File: src/rtl/spi_req_arbiter.sv
// Shares one SPI engine between the config-load and DAC-waveform requesters.
// Pending requests are latched, granted one at a time, and each completion is routed back to its owner.
module spi_req_arbiter #(
  parameter int unsigned MAX_DAC_BURST = 4,
  parameter int unsigned TIMEOUT_W     = 16,
  parameter int unsigned TIMEOUT       = 40000
) (
  input  logic clk,
  input  logic rst,
  input  logic req_cfg,
  input  logic req_dac,
  input  logic spi_done,
  input  logic clr_err,
  output logic trig_cfg,
  output logic trig_dac,
  output logic done_cfg,
  output logic done_dac,
  output logic busy,
  output logic owner_dac,
  output logic err_timeout,
  output logic err_overrun
);

  localparam int unsigned BURST_W = $clog2(MAX_DAC_BURST + 1);

  typedef enum logic [1:0] {
    S_IDLE  = 2'd0,
    S_ISSUE = 2'd1,
    S_WAIT  = 2'd2
  } state_e;

  state_e               state_q, state_d;
  logic                 pend_cfg_q, pend_cfg_d;
  logic                 pend_dac_q, pend_dac_d;
  logic [BURST_W-1:0]   burst_q, burst_d;
  logic [TIMEOUT_W-1:0] timer_q, timer_d;
  logic                 owner_q, owner_d;
  logic                 trig_cfg_q, trig_cfg_d;
  logic                 trig_dac_q, trig_dac_d;
  logic                 done_cfg_q, done_cfg_d;
  logic                 done_dac_q, done_dac_d;
  logic                 busy_q, busy_d;
  logic                 err_to_q, err_to_d;
  logic                 err_ov_q, err_ov_d;
  logic                 grant_cfg, grant_dac, set_to, set_ov;

  always_ff @(posedge clk) begin
    if (rst) begin
      state_q    <= S_IDLE;
      pend_cfg_q <= 1'b0;
      pend_dac_q <= 1'b0;
      burst_q    <= '0;
      timer_q    <= '0;
      owner_q    <= 1'b0;
      trig_cfg_q <= 1'b0;
      trig_dac_q <= 1'b0;
      done_cfg_q <= 1'b0;
      done_dac_q <= 1'b0;
      busy_q     <= 1'b0;
      err_to_q   <= 1'b0;
      err_ov_q   <= 1'b0;
    end else begin
      state_q    <= state_d;
      pend_cfg_q <= pend_cfg_d;
      pend_dac_q <= pend_dac_d;
      burst_q    <= burst_d;
      timer_q    <= timer_d;
      owner_q    <= owner_d;
      trig_cfg_q <= trig_cfg_d;
      trig_dac_q <= trig_dac_d;
      done_cfg_q <= done_cfg_d;
      done_dac_q <= done_dac_d;
      busy_q     <= busy_d;
      err_to_q   <= err_to_d;
      err_ov_q   <= err_ov_d;
    end
  end

  always_comb begin
    state_d    = state_q;
    timer_d    = timer_q;
    owner_d    = owner_q;
    burst_d    = pend_cfg_q ? burst_q : '0;
    grant_cfg  = 1'b0;
    grant_dac  = 1'b0;
    trig_cfg_d = 1'b0;
    trig_dac_d = 1'b0;
    done_cfg_d = 1'b0;
    done_dac_d = 1'b0;
    set_to     = 1'b0;

    unique case (state_q)
      S_IDLE: begin
        if (pend_dac_q || pend_cfg_q) begin
          state_d = S_ISSUE;
          // DAC keeps priority until a waiting cfg request has been passed over MAX_DAC_BURST times
          if (pend_dac_q && !(pend_cfg_q && burst_q == BURST_W'(MAX_DAC_BURST))) begin
            grant_dac  = 1'b1;
            owner_d    = 1'b1;
            trig_dac_d = 1'b1;
            if (pend_cfg_q) burst_d = burst_q + BURST_W'(1);
          end else begin
            grant_cfg  = 1'b1;
            owner_d    = 1'b0;
            trig_cfg_d = 1'b1;
            burst_d    = '0;
          end
        end
      end
      S_ISSUE: begin
        timer_d = '0;
        state_d = S_WAIT;
      end
      S_WAIT: begin
        if (spi_done || timer_q == TIMEOUT_W'(TIMEOUT - 1)) begin
          state_d    = S_IDLE;
          done_dac_d = owner_q;
          done_cfg_d = !owner_q;
          set_to     = !spi_done;
        end else begin
          timer_d = timer_q + TIMEOUT_W'(1);
        end
      end
      default: state_d = S_IDLE;
    endcase

    // A request coinciding with its own grant is kept as a fresh pending request
    pend_cfg_d = grant_cfg ? req_cfg : (pend_cfg_q | req_cfg);
    pend_dac_d = grant_dac ? req_dac : (pend_dac_q | req_dac);
    set_ov     = (req_cfg && pend_cfg_q && !grant_cfg) || (req_dac && pend_dac_q && !grant_dac);
    err_to_d   = set_to | (err_to_q & ~clr_err);
    err_ov_d   = set_ov | (err_ov_q & ~clr_err);
    busy_d     = (state_d != S_IDLE);
  end

  assign trig_cfg    = trig_cfg_q;
  assign trig_dac    = trig_dac_q;
  assign done_cfg    = done_cfg_q;
  assign done_dac    = done_dac_q;
  assign busy        = busy_q;
  assign owner_dac   = owner_q;
  assign err_timeout = err_to_q;
  assign err_overrun = err_ov_q;

endmodule

File: config.mk
export PLATFORM = ihp-sg13g2
export DESIGN_NAME = spi_req_arbiter
export DESIGN_NICKNAME = d
export VERILOG_FILES = /design/src/rtl/spi_req_arbiter.sv
export SDC_FILE = /design/constraint.sdc
export NUM_CORES = 1
export LEC_CHECK = 0
export BUFFER_PORTS_ARGS = -buffer_cell sg13g2_buf_1
export CORE_MARGIN = 17
export CORE_UTILIZATION = 58
export CTS_CLUSTER_DIAMETER = 120
export CTS_CLUSTER_SIZE = 5
export DETAILED_ROUTE_END_ITERATION = 10
export PLACE_DENSITY = 0.89
export SLEW_MARGIN = 40
export SYNTH_ARGS = -nofsm -noshare
export SYNTH_HDL_FRONTEND = slang
export SYNTH_SLANG_ARGS = --single-unit
File: constraint.sdc
create_clock -name clk -period 2.63 [get_ports clk]
set_input_delay 0.526 -clock clk [delete_from_list [all_inputs] [get_ports clk]]
set_output_delay 0.526 -clock clk [all_outputs]
set_load 0.005 [all_outputs]
==> impl_metrics.tcl, run 1 <==
set metrics [dict create \
    area_delta_synth_final_pct 15.0 \
    end_kind "flip-flop" \
    busiest_layer "Metal2" \
    critPathRequiredTime_ns 2.74 \
    core_area_um2 4350 \
    avgViaCountPerCell 5.75 \
    p_int_w 0.000731 \
    syn-instance-count 159 \
    yosys_warnings 1 \
    cts-resized-gates 0 \
    start_util 0.623 \
    grt_use_metal4 0 \
    p_per_area_nw_per_um2 278 \
    p_clk_frac 0.193 \
    r2r_start "timer_q[0]$_SDFFE_PP0P_" \
    cts_root_buffer "buf_2" \
    max_freq_mhz 727 \
    finalHoldViolCount 0 \
    regArea_um2 1520 \
    crit_fanout 7 \
    rsz0062_at_grt "false" \
    net-switching-power_w 0.000134 \
    clk_pin_slew_ns 0.05 \
    worst-path-buf-inv 1 \
    slew_violations 0 \
    setup_tns_ns 0 \
    grt_pass1_vias 1202 \
    p_sw_frac 0.155 \
    grt_pass1_wl_um 6850 \
    antenna_found_initial 0 \
    antenna_cells 0 \
    drive_above_1_share 0.0610 \
    place_congestion 0.466 \
    wl_um 4060 \
    combPwrFrac 0.050 \
    clk_latency_ns 0.23 \
    cp-start-kind "flip-flop" \
    multiInputGateArea_um2 1120 \
    drc 0 \
    seq_area_frac_synth 0.561 \
    drtPass1Iterations 4 \
    fin_nets 220 \
    leakagePower_nw 91.0 \
    dieArea_um2 10500 \
    syn_area_um2 2710 \
    peakVddDrop_v 0.000923 \
    skew_ns 0.00578 \
    dp.final_hpwl_um 3170 \
    drv_fanout 0 \
    hold_class "flip-flop to flip-flop" \
    startpoint "timer_q[0]$_SDFFE_PP0P_" \
    drtIter0Drc 66 \
    fin_crit_ns 1.38 \
    ant_nets 0 \
    cp_top_family "simple AND/OR/NAND/NOR gates" \
    slowest_delay_ns 0.27 \
    gr-usage-metal2 0.163 \
    pwr-share-seq 0.757 \
    htree_levels 3 \
    r2r-end "timer_q[15]$_SDFFE_PP0P_" \
    grt_max_degree 9 \
    cts_buffers 9 \
    portBuffers 13 \
    layout_common_cells "dfrbpq_1, tiehi, nor2_1" \
    clock-sinks 31 \
    cts_buffer_depth 2 \
    cts_tree "done" \
    cp.depth 6 \
    routed-via-count 1225 \
    whs_ns 0.307 \
    n_fill_cell 198 \
    setup_viol_count_final 0 \
    max-cap-violations 0 \
    n_tap_cell 0 \
    crit_path_top_delay_cell "nor4_2" \
    outcome "complete, no violations" \
    io_pins 14 \
    r2r_slack_ns 1.25 \
    ys_seq_elements 31 \
    path_cells "nand3_1, nor4_2, buf_1, nand2_2, or4_1, o21ai_1" \
    hp-start "owner_dac$_SDFFE_PP0P_" \
    cp.arrival_ns 1.48 \
    maxSlewHeadroom 0.850 \
    wire_per_inst_um 19.1 \
    tightest_slew_ns 0.376 \
    dieWidth_um 102 \
    grt_usage 0.0595 \
    critical_path_class "flip-flop to flip-flop" \
    ys_types 26 \
    finalCritPeriodShare 0.523 \
    cts_setup_buffers 0 \
    grt.overflow.total 0 \
    die_h_um 102 \
    ff2ff_path_depth 6 \
    rows 17 \
    crit_path_end "timer_q[15]$_SDFFE_PP0P_" \
    use_metal3 0.0856 \
    syn_avg_cell_area_um2 17.0 \
    ctsHoldBuffers 0 \
]
through the flow:
stage | std cells | setup WS, ns | instance area, µm² | total power (W) | utilization
after floorplan | 189 | 1.29 | 2930 | 0.000692 | -
after global placement | 203 | 1.13 | 3030 | 0.000704 | 0.696
after detailed placement | 203 | 1.10 | 3030 | 0.000707 | 0.696
after CTS | 213 | 1.27 | 3120 | 0.000870 | 0.716
after global routing | 213 | 1.11 | 3120 | 0.000898 | 0.716
final | 213 | 1.25 | 3120 | 0.000865 | 0.716
layer usage:
metal | routed length (µm) | vias to the layer above
Metal4 | 139 | 0
Metal5 | 0 | -
Metal2 | 2300 | 535
Metal3 | 1630 | 38
Metal1 | - | 652
how the worst min path moves through the flow:
stage,slack (ns),to,depth (start not counted)
after global placement,0.29,done_cfg$_SDFF_PP0_,1
after CTS,0.31,done_cfg$_SDFF_PP0_,1
after floorplan,0.28,timer_q[15]$_SDFFE_PP0P_,2
after detailed placement,0.29,done_cfg$_SDFF_PP0_,1
final,0.31,done_cfg$_SDFF_PP0_,1
after global routing,0.32,done_cfg$_SDFF_PP0_,1
cells in the mapped netlist (all sizes together):
library cell,n,area (µm²)
or4,3,43.5
nor3,9,81.6
nand2,9,68.9
nand3,12,109
or2,5,47.2
a22oi,5,54.2
and2,3,27.2
o21ai,8,72.6
dfrbpq,31,1520
a21oi,12,114
xor2,7,102
nor2,24,174
nor2b,3,27.2
nand4,4,43.5
nand2b,5,45.4
nor4,3,43.5
a21o,2,25.4
tiehi,1,7.26
and3,2,25.4
mux2,1,18.1
inv,7,38.1
buf,3,21.8
final cells by class:
class,count,share of cell area
Inverter,7,0.0122
Multi-Input combinational cell,117,0.361
Clock inverter,1,0.00175
Sequential cell,31,0.487
Clock buffer,9,0.0262
Timing Repair Buffer,17,0.0396
Tie cell,31,0.0722
power by group through the flow:
| stage | Combinational (W) | Sequential, W | Clock, W |
|---|---|---|---|
| 6_report | 0.0000434 | 0.000655 | 0.000167 |
| 5_1_grt | 0.0000493 | 0.000655 | 0.000194 |
| 4_1_cts | 0.0000424 | 0.000655 | 0.000172 |
| 3_5_place_dp | 0.0000423 | 0.000664 | 0 |
| 3_3_place_gp | 0.0000406 | 0.000664 | 0 |
| 2_1_floorplan | 0.0000290 | 0.000663 | 0 |
sequential cells by signal, summed over array words and instances, names as in the netlist:
register	flops
err_overrun	1
trig_cfg	1
timer_q	16
pend_dac_q	1
done_cfg	1
err_timeout	1
busy	1
trig_dac	1
done_dac	1
owner_dac	1
burst_q	3
pend_cfg_q	1
state_q	2
cell families after synthesis:
logic type | synth area share
xor gates and xnor gates | 0.0375
AOI/OAI and AO/OA | 0.0984
and+or+nand+nor | 0.272
other | 0.00268
muxes | 0.00670
buffers and inverters | 0.0221
DFF | 0.561
Power figures use the tool's default switching activity.
==> run 2: changes to the inputs <==
- clock period: 2.63 -> 1.3 ns (I/O delays scaled with it)
==> run 2 against run 1 <==
Against the previous run: sequential share of layout area shrank 1.2 points; sequential power grew 100%; count of clock-buffer cells in the layout is the same; critical path depth shrank 1; non-clock buffer count grew 11; power grew 100%; clock skew grew 0.0048 ns; flip-flop and latch count is the same; design area grew 2.6%; setup slack lost 1.2 ns; critical path type unchanged.
==> impl_metrics.tcl, run 2 (synthesized netlist as in run 1, its figures left out) <==
set metrics [dict create \
    critical_path_class "flip-flop to flip-flop" \
    drtPass1Iterations 4 \
    peakVddDrop_v 0.00412 \
    grt_pass1_wl_um 7110 \
    n_tap_cell 0 \
    finalCritPeriodShare 0.928 \
    use_metal3 0.0894 \
    wl_um 4490 \
    antenna_found_initial 0 \
    busiest_layer "Metal2" \
    multiInputGateArea_um2 1120 \
    grt_pass1_vias 1233 \
    dp.final_hpwl_um 3350 \
    gr-usage-metal2 0.171 \
    layout_common_cells "dfrbpq_1, tiehi, buf_1" \
    r2r-end "done_dac$_SDFF_PP0_" \
    cts_buffers 9 \
    critPathRequiredTime_ns 1.38 \
    avgViaCountPerCell 5.80 \
    dieWidth_um 102 \
    largest_register_ff_count 16 \
    core_area_um2 4350 \
    power_w 0.00176 \
    htree_levels 3 \
    cts_setup_buffers 0 \
    area_delta_synth_final_pct 18.0 \
    crit_path_end "done_dac$_SDFF_PP0_" \
    regArea_um2 1520 \
    r2r_start "timer_q[10]$_SDFFE_PP0P_" \
    skew_ns 0.0106 \
    start_util 0.623 \
    n_fill_cell 187 \
    outcome "complete, no violations" \
    cts_buffer_depth 2 \
    setup_tns_ns 0 \
    grt_use_metal4 0.00186 \
    hold_class "input port to flip-flop" \
    drtIter0Drc 90 \
    max_freq_mhz 829 \
    tightest_slew_ns 0.234 \
    drc 0 \
    slew_violations 0 \
    grt.overflow.total 0 \
    max-cap-violations 0 \
    regMostFlops "timer_q" \
    cp.arrival_ns 1.29 \
    portBuffers 13 \
    die_h_um 102 \
    drive_above_1_share 0.0625 \
    rsz0062_at_grt "false" \
    wire_per_inst_um 20.1 \
    finalHoldViolCount 0 \
    io_pins 14 \
    cts_tree "done" \
    fin_nets 231 \
    drv_fanout 0 \
    clock-sinks 31 \
    grt_usage 0.0628 \
    dieArea_um2 10500 \
    p_per_area_nw_per_um2 551 \
    top_regs "timer_q: 16 flops, burst_q: 3 flops, state_q: 2 flops" \
    fin_crit_ns 1.21 \
    setup_viol_count_final 0 \
    ant_nets 0 \
    end_kind "flip-flop" \
    clk_latency_ns 0.24 \
    r2r_slack_ns 0.09 \
    ff2ff_path_depth 5 \
    cp-start-kind "flip-flop" \
    cts_root_buffer "buf_2" \
    antenna_cells 0 \
    crit_fanout 5 \
    leakagePower_nw 86.8 \
    rows 17 \
    cts-resized-gates 0 \
    maxSlewHeadroom 0.907 \
    ctsHoldBuffers 0 \
    routed-via-count 1300 \
    startpoint "timer_q[10]$_SDFFE_PP0P_" \
    place_congestion 0.475 \
    clk_pin_slew_ns 0.06 \
    grt_max_degree 9 \
]
-- run 2: cell count changes in the layout (fill, tap and decap cells not counted), sizes merged --
| cell | change |
|---|---|
| buf | +11 |
-- run 2: worst min path at each step --
stage	from	endpoint	cells past startpoint
finish	req_dac	pend_dac_q$_SDFF_PP0_	3
detailed placement	owner_dac$_SDFFE_PP0P_	done_cfg$_SDFF_PP0_	1
floorplan	timer_q[15]$_SDFFE_PP0P_	timer_q[15]$_SDFFE_PP0P_	2
global route	req_dac	err_overrun$_SDFF_PP0_	3
global placement	owner_dac$_SDFFE_PP0P_	done_cfg$_SDFF_PP0_	1
CTS	req_dac	err_overrun$_SDFF_PP0_	3
-- run 2: area by class of cell --
cell class / count / share of cell area
Sequential cell: 31 / 0.475
Timing Repair Buffer: 28 / 0.0641
Inverter: 7 / 0.0119
Multi-Input combinational cell: 117 / 0.351
Tie cell: 31 / 0.0704
Clock inverter: 1 / 0.00170
Clock buffer: 9 / 0.0255
-- run 2: critical path, cell delays in order (launching register included) --
cell and delay (ns):
dfrbpq_1 0.23, and3_1 0.19, nand4_1 0.18, nor2_1 0.19
nor2_1 0.10, nor4_1 0.17
-- run 2: routing by layer --
metal,part of all wire,vias up,routed length (µm)
Metal5,0,-,0
Metal4,0.065,0,291
Metal3,0.41,62,1820
Metal2,0.53,563,2380
Metal1,-,675,-
-- run 2: where the power goes --
part / switching, W / internal (W)
Combinational: 0.0000648 / 0.0000314
Sequential: 0.0000113 / 0.00131
Clock: 0.000202 / 0.000137
-- run 2: through the flow --
step,area (µm²),utilization,setup slack (ns),cells,hold slack (ns)
6_report,3200,0.735,0.0938,224,0.201
5_1_grt,3200,0.735,0.0163,224,0.185
4_1_cts,3170,0.728,0.0141,220,0.208
3_5_place_dp,3080,0.708,0.0378,210,0.289
3_3_place_gp,3080,0.708,0.0959,210,0.288
2_1_floorplan,2930,-,0.103,189,0.279
==> run 3: changes to the inputs <==
- BUFFER_PORTS_ARGS: -buffer_cell sg13g2_buf_1 -> not set
- DONT_BUFFER_PORTS: not set -> 1
- PLACE_DENSITY: 0.89 -> 0.85
==> run 3 against run 2 <==
Against the previous run: sequential power hardly changed; design area decreased by 4.6%; via count down 6.0%; worst hold slack worse by 0.12 ns; setup slack better by 0.0039 ns.
==> impl_metrics.tcl, run 3 (synthesized netlist as in run 1, its figures left out) <==
set metrics [dict create \
    outcome "complete, no violations" \
    crit_fanout 6 \
    setup_viol_count_final 0 \
    n_fill_cell 197 \
    place_congestion 0.448 \
    drive_above_1_share 0.0837 \
    hold_class "input port to flip-flop" \
    peakVddDrop_v 0.00460 \
    largest_register_ff_count 16 \
    path_cells "nand3_1, nor4_2, buf_2, nand3_1, xor2_1, nor2_1" \
    ctsHoldBuffers 0 \
    dieWidth_um 102 \
    end_kind "flip-flop" \
    drc 0 \
    clock-sinks 31 \
    cts_root_buffer "buf_2" \
    htree_levels 3 \
    drtPass1Iterations 4 \
    whs_ns 0.0832 \
    slowest_delay_ns 0.22 \
    fin_nets 210 \
    skew_ns 0.00544 \
    setup_tns_ns 0 \
    antenna_cells 0 \
    fin_crit_ns 1.20 \
    final_common_cell "tiehi" \
    core_area_um2 4350 \
    layout_common_cells "tiehi, dfrbpq_1, nor2_1" \
    wire_per_inst_um 20.5 \
    clk_latency_ns 0.22 \
    grt.overflow.total 0 \
    regMostFlops "timer_q" \
    portBuffers 0 \
    power_w 0.00173 \
    antenna_found_initial 0 \
    rows 17 \
    cp-start-kind "flip-flop" \
    io_pins 14 \
    max-cap-violations 0 \
    setup_slack_ns 0.0978 \
    critical_path_class "flip-flop to flip-flop" \
    place_inst 191 \
    avgViaCountPerCell 6.02 \
    drv_fanout 0 \
    critPathRequiredTime_ns 1.40 \
    area_delta_synth_final_pct 12.6 \
    die_h_um 102 \
    dp.final_hpwl_um 3110 \
    tightest_slew_ns 0.250 \
    wl_um 4170 \
    top_regs "timer_q: 16 flops, burst_q: 3 flops, state_q: 2 flops" \
    routed-via-count 1222 \
    cp_top_family "simple AND/OR/NAND/NOR gates" \
    n_tap_cell 0 \
    start_util 0.623 \
    fin_cells 203 \
    cts_tree "done" \
    worst-path-buf-inv 1 \
    grt_pass1_vias 1192 \
    clk_pin_slew_ns 0.05 \
    slew_violations 0 \
    finalHoldViolCount 0 \
    drtIter0Drc 93 \
    dieArea_um2 10500 \
    pre_cts_ws_ns 0.0797 \
    cts_buffer_depth 2 \
    crit_path_top_delay_cell "dfrbpq_1" \
    grt_usage 0.0599 \
    max_freq_mhz 832 \
    grt_max_degree 24 \
    cp.arrival_ns 1.30 \
    grt_pass1_wl_um 6900 \
    maxSlewHeadroom 0.900 \
    leakagePower_nw 94.6 \
    crit_path_frequent_cell "nand3_1" \
    finalCritPeriodShare 0.925 \
    ant_nets 0 \
    cts_buffers 9 \
    p_per_area_nw_per_um2 568 \
]
## run 3: area by class of cell
type                            count  area, µm²  share of cell area
Clock inverter                      1       5.44             0.00178
Clock buffer                        9       81.6              0.0268
Inverter                            7       38.1              0.0125
Tie cell                           31        225              0.0738
Multi-Input combinational cell    117       1120               0.368
Timing Repair Buffer                7       56.2              0.0184
Sequential cell                    31       1520               0.499
## run 3: final timing paths
kind / slack [ns] / end / cells after the start / from
hold / removal: 0.08 / timer_q[12]$_SDFFE_PP0P_ / 1 / rst
hold reg to reg: 0.31 / timer_q[15]$_SDFFE_PP0P_ / 2 / timer_q[15]$_SDFFE_PP0P_
setup / recovery: 0.1 / timer_q[8]$_SDFFE_PP0P_ / 6 / timer_q[1]$_SDFFE_PP0P_
setup reg to reg: 0.1 / timer_q[8]$_SDFFE_PP0P_ / 6 / timer_q[1]$_SDFFE_PP0P_
## run 3: where the power goes
group / switching [W] / internal [W] / total (W)
Clock: 0.000193 / 0.000137 / 0.000331
Sequential: 0.0000135 / 0.00131 / 0.00133
Combinational: 0.0000511 / 0.0000219 / 0.0000730
Total: 0.000258 / 0.00147 / 0.00173
## run 3: through the flow
step	util	cell area (µm²)
floorplan	-	2930
global placement	0.676	2940
detailed placement	0.676	2940
CTS	0.696	3030
global route	0.701	3050
finish	0.701	3050
## run 3: worst register-to-register path, stage by stage (launching register included)
cell and delay (ns):
dfrbpq_1 0.22, nand3_1 0.18, nor4_2 0.21, buf_2 0.15, nand3_1 0.13, xor2_1 0.13, nor2_1 0.07
## run 3: routing by layer
metal   wire [µm]  vias to the layer above  track usage
Metal5          0                        -            0
Metal4        180                        0            0
Metal3       1870                       34       0.0904
Metal2       2130                      554        0.158
Metal1          -                      634            -
## run 3: what timing repair did
| item | 4_1_cts | 5_1_grt |
|---|---|---|
| setup endpoints to repair | 0 | 10 |
| resized for setup | 0 | 4 |
| setup buffers | 0 | 2 |
